### config.mk
export PLATFORM = ihp-sg13g2
export DESIGN_NAME = ram_1w_1rs_port_ctrl
export DESIGN_NICKNAME = d
export VERILOG_FILES = /design/src/rtl/ram_1w_1rs_port_ctrl.sv
export SDC_FILE = /design/constraint.sdc
export NUM_CORES = 1
export LEC_CHECK = 0
export ABC_AREA = 1
export BUFFER_PORTS_ARGS = -buffer_cell sg13g2_buf_2
export CAP_MARGIN = 0
export CORE_ASPECT_RATIO = 1.2
export CORE_UTILIZATION = 30
export DETAILED_ROUTE_END_ITERATION = 8
export GPL_TIMING_DRIVEN = 0
export PLACE_DENSITY = 0.8
export SYNTH_ARGS = -nofsm -noshare
export SYNTH_HDL_FRONTEND = slang
export SYNTH_SLANG_ARGS = --single-unit
### constraint.sdc
create_clock -name clk -period 2.6 [get_ports clk]
set_clock_uncertainty 0.05 [all_clocks]
set_input_delay 0.26 -clock clk [delete_from_list [all_inputs] [get_ports clk]]
set_output_delay 0.26 -clock clk [all_outputs]
set_load 0.01 [all_outputs]
### src/rtl/ram_1w_1rs_port_ctrl.sv
// Two-requester access controller for a 1-write / 1-synchronous-read RAM.
// Round-robin arbitration of two writers onto the RAM write port and two
// readers onto the RAM read port. The RAM output register doubles as the
// single response slot: a stalled response is held by keeping ram_rd_en low.
//
// Ports:
//   clk, resetn                          clock, async active-low reset
//   wN_valid/ready/addr/data/mask        write requesters (N = 0,1)
//   rN_cmd_valid/ready/addr              read command streams
//   rN_rsp_valid/ready/data              read response streams
//   ram_wr_en/addr/data/mask             RAM write port
//   ram_rd_en/addr, ram_rd_data          RAM read port (1-cycle latency)
module ram_1w_1rs_port_ctrl #(
    parameter int unsigned ADDR_WIDTH      = 8,
    parameter int unsigned DATA_WIDTH      = 32,
    parameter int unsigned MASK_WIDTH      = 4,
    parameter bit          COLLISION_STALL = 1'b1
) (
    input  logic                  clk,
    input  logic                  resetn,

    input  logic                  w0_valid,
    output logic                  w0_ready,
    input  logic [ADDR_WIDTH-1:0] w0_addr,
    input  logic [DATA_WIDTH-1:0] w0_data,
    input  logic [MASK_WIDTH-1:0] w0_mask,

    input  logic                  w1_valid,
    output logic                  w1_ready,
    input  logic [ADDR_WIDTH-1:0] w1_addr,
    input  logic [DATA_WIDTH-1:0] w1_data,
    input  logic [MASK_WIDTH-1:0] w1_mask,

    input  logic                  r0_cmd_valid,
    output logic                  r0_cmd_ready,
    input  logic [ADDR_WIDTH-1:0] r0_cmd_addr,
    output logic                  r0_rsp_valid,
    input  logic                  r0_rsp_ready,
    output logic [DATA_WIDTH-1:0] r0_rsp_data,

    input  logic                  r1_cmd_valid,
    output logic                  r1_cmd_ready,
    input  logic [ADDR_WIDTH-1:0] r1_cmd_addr,
    output logic                  r1_rsp_valid,
    input  logic                  r1_rsp_ready,
    output logic [DATA_WIDTH-1:0] r1_rsp_data,

    output logic                  ram_wr_en,
    output logic [ADDR_WIDTH-1:0] ram_wr_addr,
    output logic [DATA_WIDTH-1:0] ram_wr_data,
    output logic [MASK_WIDTH-1:0] ram_wr_mask,
    output logic                  ram_rd_en,
    output logic [ADDR_WIDTH-1:0] ram_rd_addr,
    input  logic [DATA_WIDTH-1:0] ram_rd_data
);

    // Arbitration pointers and response-slot tracking
    logic wr_last_q, wr_last_d;
    logic rd_last_q, rd_last_d;
    logic slot_valid_q, slot_valid_d;
    logic slot_id_q, slot_id_d;

    logic                  wr_any;
    logic                  wr_gnt;
    logic [ADDR_WIDTH-1:0] wr_addr;
    logic                  rd_any;
    logic                  rd_cand;
    logic [ADDR_WIDTH-1:0] cand_addr;
    logic                  slot_rsp_ready;
    logic                  rsp_accept;
    logic                  slot_free;
    logic                  collide;
    logic                  issue;

    // Arbitration, issue decision and next-state
    always_comb begin
        wr_last_d    = wr_last_q;
        rd_last_d    = rd_last_q;
        slot_valid_d = slot_valid_q;
        slot_id_d    = slot_id_q;

        // Write side: sole requester wins, ties go to the port not served last
        wr_any  = w0_valid | w1_valid;
        wr_gnt  = (w0_valid & w1_valid) ? ~wr_last_q : w1_valid;
        wr_addr = wr_gnt ? w1_addr : w0_addr;

        ram_wr_en   = resetn & wr_any;
        ram_wr_addr = wr_addr;
        ram_wr_data = wr_gnt ? w1_data : w0_data;
        ram_wr_mask = wr_gnt ? w1_mask : w0_mask;
        w0_ready    = resetn & w0_valid & ~wr_gnt;
        w1_ready    = resetn & w1_valid & wr_gnt;

        if (wr_any) begin
            wr_last_d = wr_gnt;
        end

        // Read side: candidate chosen the same way as writes
        rd_any    = r0_cmd_valid | r1_cmd_valid;
        rd_cand   = (r0_cmd_valid & r1_cmd_valid) ? ~rd_last_q : r1_cmd_valid;
        cand_addr = rd_any ? (rd_cand ? r1_cmd_addr : r0_cmd_addr) : ADDR_WIDTH'(0);

        slot_rsp_ready = slot_id_q ? r1_rsp_ready : r0_rsp_ready;
        rsp_accept     = slot_valid_q & slot_rsp_ready;
        slot_free      = ~slot_valid_q | slot_rsp_ready;

        // A same-address write this cycle would race the read; retry next cycle
        collide = COLLISION_STALL & wr_any & (wr_addr == cand_addr);
        issue   = resetn & rd_any & slot_free & ~collide;

        ram_rd_en    = issue;
        ram_rd_addr  = cand_addr;
        r0_cmd_ready = issue & ~rd_cand;
        r1_cmd_ready = issue & rd_cand;

        r0_rsp_valid = resetn & slot_valid_q & ~slot_id_q;
        r1_rsp_valid = resetn & slot_valid_q & slot_id_q;
        r0_rsp_data  = ram_rd_data;
        r1_rsp_data  = ram_rd_data;

        if (issue) begin
            rd_last_d    = rd_cand;
            slot_valid_d = 1'b1;
            slot_id_d    = rd_cand;
        end else if (rsp_accept) begin
            slot_valid_d = 1'b0;
        end
    end

    // State registers; pointers reset so port 0 wins the first tie
    always_ff @(posedge clk or negedge resetn) begin
        if (!resetn) begin
            wr_last_q    <= 1'b1;
            rd_last_q    <= 1'b1;
            slot_valid_q <= 1'b0;
            slot_id_q    <= 1'b0;
        end else begin
            wr_last_q    <= wr_last_d;
            rd_last_q    <= rd_last_d;
            slot_valid_q <= slot_valid_d;
            slot_id_q    <= slot_id_d;
        end
    end

endmodule

======== Yosys cells after proc, flatten, opt, wreduce, memory -nomap -nowiden ========
Index checks and enable logic that the tools add are counted.
operators by class
  equal/unequal tests ..................... 1
  mux-type cells .......................... 10
  bitwise gates (word level) .............. 27
  reductions and logical operators ........ 1
operator list
  cell                 count
  32-bit 2-to-1 mux    1
  8-bit 2-to-1 mux     3
  1-bit bitwise AND    17
  8-bit equality test  1
  1-bit NOT            7
  1-bit 2-to-1 mux     5
  4-bit 2-to-1 mux     1
  1-bit OR             3
  2-bit nonzero test   1
word-level totals
  register bits ........................... 4
  input port bits ......................... 144

======== Depth between registers and ports, before layout ========
Gate-level depths: netlist of run 1.
  depth after elaboration ................. 9
  depth in mapped cells ................... 14
  mapped depth without buffers ............ 13

======== Least setup slack after synthesis of run 1 ========
No wires, ideal clock.
  kind .................................... input to output
  from .................................... input port w1_valid
  to ...................................... output port r0_cmd_ready
  arrival time ............................ 1.090 ns
  required time ........................... 2.290 ns
  slack ................................... 1.200 ns
  cell stages on the path ................. 11
  path buffers ............................ 2
  cell sequence ........................... buf_8 nand2_2 buf_8 o21ai_1 nor2_1 nor2_2 nand2_2 nor2_2 nand2_2 nand3_1 inv_1
on the way
  word-level cells in the longest chain between the ends .. 8
  elaborated cells on any way between the ends .. 9
  those cells by class .................... eq/ne: 1; mux: 2; bitwise: 6
RTL lines
  item                     RTL line  text
  from (decl)              28        input logic w1_valid,
  1-bit bitwise AND        84        wr_gnt = (w0_valid & w1_valid) ? ~wr_last_q : w1_valid;
  1-bit 2-to-1 mux (*)     84
  8-bit 2-to-1 mux (*)     85        wr_addr = wr_gnt ? w1_addr : w0_addr;
  net ram_wr_addr[0]       49        output logic [ADDR_WIDTH-1:0] ram_wr_addr,
  8-bit equality test (*)  108       collide = COLLISION_STALL & wr_any & (wr_addr == cand_addr);
  1-bit bitwise AND (*)    108
  1-bit NOT (*)            109       issue = resetn & rd_any & slot_free & ~collide;
  1-bit bitwise AND (*)    109
  1-bit bitwise AND (*)    113       r0_cmd_ready = issue & ~rd_cand;
  to (decl)                35        output logic r0_cmd_ready,
The timed path passes the listed nets; every way through them passes the cells marked *.

======== Worst setup path in the final report of run 1 ========
  from .................................... input port w1_valid
  to ...................................... output port r0_cmd_ready
on the way
  word-level cells in the longest chain between the ends .. 8
  elaborated cells on any way between the ends .. 9
  those cells by class .................... eq/ne: 1; mux: 2; bitwise: 6
RTL lines
  item                   RTL line
  1-bit bitwise AND      84
  1-bit 2-to-1 mux       84
  8-bit 2-to-1 mux       85
  8-bit equality test    108
  1-bit bitwise AND (*)  108
  1-bit NOT (*)          109
  1-bit bitwise AND (*)  109
  1-bit bitwise AND (*)  113
Mark *: on every way between the ends. The rest lies on a longest branch, timed or not.

==> results of run 1 <==
power by group:
part | internal (W) | switching [W]
logic | 0.000216 | 0.000201
registers | 0.000111 | 0.00000939
clock network | 0.0000418 | 0.0000151
total | 0.000369 | 0.000226
metal layers:
| metal | GRT usage, % | wire length (um) | up-vias |
|---|---|---|---|
| Metal1 | - | - | 1220 |
| Metal2 | 25.6 | 6620 | 1002 |
| Metal4 | 0 | 219 | 0 |
| Metal3 | 17.2 | 6440 | 38 |
| Metal5 | 0 | 0 | - |
critical path: stages:
cell and delay [ps]:
buf_8 50, buf_1 180, nand2_2 140, buf_8 110, buf_1 140, o21ai_1 190
nor2_1 70, nor2_1 80, nand2_2 50, nor2_2 60, nand2_2 80, nand3_1 70
inv_1 40, buf_2 80
synth_stat cells:
cell type  count  share of area [%]
xnor2_1        1               0.58
buf_2          5                1.8
nor2_1        15                4.3
mux2_1        36                 26
nor2_2         2               0.87
buf_8          2                1.9
nor3_1         4                1.4
inv_1         21                4.5
inv_4          1               0.43
nand2_2        6                2.6
nand2_1       54                 16
nand3b_1       1               0.51
buf_1         64                 18
nor2b_1        6                2.2
nand2b_1      10                3.6
nand3_1       12                4.3
a21oi_1        1               0.36
dfrbpq_1       4                7.8
o21ai_1        6                2.2
a21oi_2        1               0.58
sequential cells by signal, indices dropped and copies added, names as in the netlist:
register and cells:
slot_id_q 1, wr_last_q 1, rd_last_q 1, slot_valid_q 1
logic make-up (layout without fill, tap and decap cells):
group                  Yosys count  in the layout  share of synthesized area (%)
multiplexers                    36             36                           26.0
buffers and inverters           93            337                           27.1
AND/OR/NAND/NOR                110            110                           35.4
flip-flops                       4              4                           7.79
AO/OA/AOI/OAI                    8              8                           3.10
XOR/XNOR                         1              1                          0.577
area by class of cell:
type	instances	area share [%]
flip-flops and latches	4	4.14
repair buffers	241	45.9
multi-input cells	155	34.6
inverters	22	2.65
plain buffers	71	11.8
clock buffers	3	0.920
per-stage QoR:
| stage | std cells | power (W) | setup WS (ps) | area [um2] |
|---|---|---|---|---|
| 3_3_place_gp | 486 | 0.000524 | 968 | 4640 |
| 5_1_grt | 496 | 0.000636 | 473 | 4730 |
| 3_5_place_dp | 493 | 0.000538 | 677 | 4690 |
| 2_1_floorplan | 252 | 0.000332 | 1200 | 2510 |
| 4_1_cts | 496 | 0.000597 | 666 | 4730 |
| 6_report | 496 | 0.000595 | 676 | 4730 |
how the worst max path moves through the flow:
stage | from | to | depth (start not counted)
6_report | w1_valid | r0_cmd_ready | 14
3_3_place_gp | r1_cmd_valid | r1_cmd_ready | 14
3_5_place_dp | w1_valid | r0_cmd_ready | 14
4_1_cts | wr_last_q$_DFFE_PN1P_ | ram_wr_data[9] | 10
2_1_floorplan | w1_valid | r0_cmd_ready | 11
5_1_grt | w1_valid | r0_cmd_ready | 14
==> summary.md, run 1 <==
| Metric | Value |
|---|---|
| CP arrival | between 1500 and 2000 ps |
| Die height | 135 um |
| Worst slew margin | between 90% and 100% |
| WHS Endpoint | rd_last_q$_DFFE_PN1P_ |
| # diodes | 0 |
| Final worst path period share | approximately three quarters |
| WL final | around 13 mm |
| Final setup viols | 0 |
| Sequential element share of the synthesized area | under 10% |
| Initial antenna violation count | 0 |
| First-pass DRT Iterations | 4 |
| Tmin final | ~1900 ps |
| Clock sinks | 4 |
| Mapped Avg Cell Area | between 9 and 10 um2 |
| Largest fanout on the critical path | 8 |
| Min-Delay Startpoint | rd_last_q$_DFFE_PN1P_ |
| Commonest non-fill, non-tap cell in the layout | buf_2 |
| Post-CTS Hold Buffers | 0 |
| Crit. End Element | output port |
| Most frequent cells in the layout | buf_2 (239), buf_1 (71), nand2_1 (54) |
| Post-Syn Area | approximately 2500 um2 |
| Number of distinct library cells after synthesis | 20 |
| Max Root-Sink Buffers | 2 |
| Setup bufs post-CTS | 0 |
| Max cap viols | 0 |
| Hold Crit Class | reg2reg |
| Pwr Density | about 130 nW/um2 |
| Vias/cell | between 4 and 5 |
| Port bufs | roughly 230 |
| Syn_nets | between 300 and 400 |
| Filler Cells Inserted | between 500 and 600 |
| Root Buffer | buf_4 |
| Global Route Usage Sum | a little over a tenth |
| Starting density of the core | 30.8% |
| Global-route wire length before repair | ~18 mm |
| DR iter-0 viols | 126 |
| R2R setup slack | ~1100 ps |
| Vias in the first global route | ~2200 |
| Placer Congestion | about 0.62 |
| Core area | slightly above 8000 um2 |
| Worst-path clk slew | approximately 30 ps |
| CP Class | in2out |
| Multi-input gate area | 1640 um2 |
| Routed WL per cell | 26.8 um |
| VDD IR-drop max | around 2.3 mV |
| Largest net degree at the start of global routing | 9 |
| Sequential Area | ~200 um2 |
| Hold path cells | 2 |
| Startpoint Class | primary input |
| Die Wd | about 120 um |
| Die area | around 16000 um2 |
| CTS tree | built |
| Min Hold Slack | around 260 ps |
| Tightest Pin Transition | 232 ps |
| CTS Buf Count | 3 |
| Max-fanout violation count | 0 |
| Post-cts sizing count | 0 |
| Final setup TNS | 0 ps |
| Peak Freq | 520 MHz |
| N_taps | 0 |
| Yosys reg bits | 4 |
| Nets | 642 |
| Cells after Synth | between 200 and 300 |
| Worst-Skew Late Latency | 150 ps |
| Slew Viols, Final | 0 |
| Leak | 248 nW |
| DR DRC count | 0 |
| Area delta synth->final | 88.2% |
| GR Overflow Total | 0 |
| Status | completed |
| RSZ-0062 raised after global routing | no |
| Vias post-DR | around 2300 |
| Final Hold Vio Count | 0 |
| Reg2reg path depth | 14 |
| Worst EP required | between 2000 and 2500 ps |
| Antenna violation net count after detailed routing | 0 |
| Row Count | 26 |
| Reg-to-Reg Start | wr_last_q$_DFFE_PN1P_ |
| Dpl hpwl | between 10 and 15 mm |
| I/O pin count | 268 |
| Share of post-route cells with drive strength above 1 | just over 50% |
| H-tree depth | 1 |
| Worst R2R End | slot_id_q$_DFFE_PN0P_ |
| Yosys warnings | 1 |
| Final core utilization | a little under 60% |
No activity file was read; power rests on OpenSTA's default activity.
==> run 2: changes to the inputs <==
==> constraint.sdc (replaced) <==
create_clock -name clk -period 1.9 [get_ports clk]
set_clock_uncertainty 0.05 [all_clocks]
set_input_delay 0.19 -clock clk [delete_from_list [all_inputs] [get_ports clk]]
set_output_delay 0.19 -clock clk [all_outputs]
set_load 0.01 [all_outputs]
==> summary.md, run 2 (synthesis results as in run 1) <==
| Metric | Value |
|---|---|
| Startpoint Class | primary input |
| Slew Viols, Final | 0 (unchanged) |
| First-pass DRT Iterations | 4 (unchanged) |
| Global Route Usage Sum | 10.4% (unchanged) |
| Largest fanout on the critical path | 8 (unchanged) |
| Tightest Pin Transition | 232 ps (unchanged) |
| Pwr Density | 172 nW/um2 (+37%) |
| Worst slew margin | 90.8% (unchanged) |
| Largest net degree at the start of global routing | 9 (unchanged) |
| # diodes | 0 (unchanged) |
| Worst EP required | 1660 ps (-630 ps) |
| Post-route cell area | 4760 um2 (+0.69%) |
| Finished Layout Cells | 500 (+0.81%) |
| Starting density of the core | 30.8% (unchanged) |
| Vias post-DR | 2273 (+0.58%) |
| Max-fanout violation count | 0 (unchanged) |
| I/O pin count | 268 (unchanged) |
| N_taps | 0 (unchanged) |
| DR iter-0 viols | 129 (+2.4%) |
| Beginning of the critical path | w1_valid |
| Final worst path period share | between 90% and 100% |
| Min Hold Slack | 206 ps (-52.5 ps) |
| CP arrival | 1530 ps (-80 ps) |
| DR DRC count | 0 (unchanged) |
| Sequential Area | 196 um2 (unchanged) |
| Antenna violation net count after detailed routing | 0 (unchanged) |
| Share of post-route cells with drive strength above 1 | 51.2% (about the same) |
| Reg2reg path depth | 15 (+1) |
| Vias in the first global route | 2170 (unchanged) |
| DP Cell Count | 493 (unchanged) |
| Final Hold Vio Count | 0 (unchanged) |
| Metal3 routed WL | 6.43 mm (about the same) |
| VDD IR-drop max | 3.22 mV (+37%) |
| Multi-input gate area | 1640 um2 (unchanged) |
| DRT Metal2 WL | 6.75 mm (+2.0%) |
| Status | completed |
| Worst R2R End | slot_id_q$_DFFE_PN0P_ |
| Hold Crit Class | in2async |
| H-tree depth | 1 (unchanged) |
| Dpl hpwl | 12.5 mm (unchanged) |
| CP Class | in2out |
| Worst-path clk slew | 30 ps (about the same) |
| Reg-to-Reg Start | wr_last_q$_DFFE_PN1P_ |
| Leak | 247 nW (-0.57%) |
| Routed WL per cell | 26.7 um (-0.35%) |
| Nets | 646 (+0.62%) |
| Post-CTS Hold Buffers | 0 (unchanged) |
| Die height | 135 um (unchanged) |
| Initial antenna violation count | 0 (unchanged) |
| Crit. End Element | output port |
| Area delta synth->final | 89.5% |
| Most frequent cells in the layout | buf_2 (241), buf_1 (73), nand2_1 (54) |
| Placer Congestion | 0.616 (unchanged) |
| WL Metal4 | 153 um (-30%) |
| R2R setup slack | 460 ps (-630 ps) |
| Vias/cell | 4.55 (-0.23%) |
| Global-route wire length before repair | 18.2 mm (unchanged) |
| Worst-Skew Late Latency | 150 ps (about the same) |
| Peak Freq | between 500 and 600 MHz |
| Final setup viols | 0 (unchanged) |
| Critical path endpoint | ram_wr_mask[1] |
| Port bufs | 234 (unchanged) |
| CTS Buf Count | 3 (unchanged) |
| Area post-placement | 4690 um2 (unchanged) |
| Max Root-Sink Buffers | 2 (unchanged) |
| Final core utilization | 58.4% (+0.40 points) |
| Clock sinks | 4 (unchanged) |
| Max cap viols | 0 (unchanged) |
| CTS tree | built |
| Root Buffer | buf_4 |
| Filler Cells Inserted | 500 (-0.20%) |
| Total chip power | 0.000820 W (+38%) |
| GR Overflow Total | 0 (unchanged) |
| Row Count | 26 (unchanged) |
| Commonest non-fill, non-tap cell in the layout | buf_2 |
| Core area | 8160 um2 (unchanged) |
| WL final | 13.3 mm (+0.45%) |
| Die Wd | 119 um (unchanged) |
| Tmin final | 1770 ps |
| Die area | 16000 um2 (unchanged) |
run 2: worst min path at each step:
stage | start | end | cells past startpoint
after detailed placement | rd_last_q$_DFFE_PN1P_ | rd_last_q$_DFFE_PN1P_ | 2
after floorplan | rd_last_q$_DFFE_PN1P_ | rd_last_q$_DFFE_PN1P_ | 2
final | resetn | rd_last_q$_DFFE_PN1P_ | 1
after CTS | resetn | slot_id_q$_DFFE_PN0P_ | 1
after global routing | resetn | rd_last_q$_DFFE_PN1P_ | 1
after global placement | rd_last_q$_DFFE_PN1P_ | rd_last_q$_DFFE_PN1P_ | 2
run 2: critical path, cell delays in order:
cell and delay, ps:
buf_8 60, buf_1 160, nand2_2 110, buf_8 90, buf_2 80, buf_1 190, buf_2 150, buf_1 200
mux2_1 210, buf_2 90
run 2: power breakdown:
| part | internal [W] | total, W | switching [W] |
|---|---|---|---|
| clock network | 0.0000572 | 0.0000780 | 0.0000206 |
| registers | 0.000152 | 0.000165 | 0.0000129 |
| logic | 0.000299 | 0.000577 | 0.000278 |
run 2: per-layer routing:
metal,global-route usage (%),part of all wire [%],up-vias
Metal2,25.6,51,1010
Metal3,17.2,48,36
Metal5,0,0,-
Metal1,-,-,1227
Metal4,0,1.1,0
run 2: layout make-up:
cell class	instances	share of cell area, %
repair buffers	245	46.3
clock buffers	3	0.914
inverters	22	2.63
plain buffers	71	11.7
flip-flops and latches	4	4.11
multi-input cells	155	34.3
run 2: through the flow:
| step | setup WS (ps) | TNS [ps] |
|---|---|---|
| after floorplan | 618 | 0 |
| after global placement | 408 | 0 |
| final | 132 | 0 |
| after CTS | 35.6 | 0 |
| after global routing | -17.0 | -30.4 |
| after detailed placement | 117 | 0 |
run 2: what timing repair did:
action | 4_1_cts | 5_1_grt
gates resized for setup | 0 | 2
hold endpoints to repair | 0 | 0
endpoints found under the setup margin | 0 | 18
setup buffers | 0 | 4
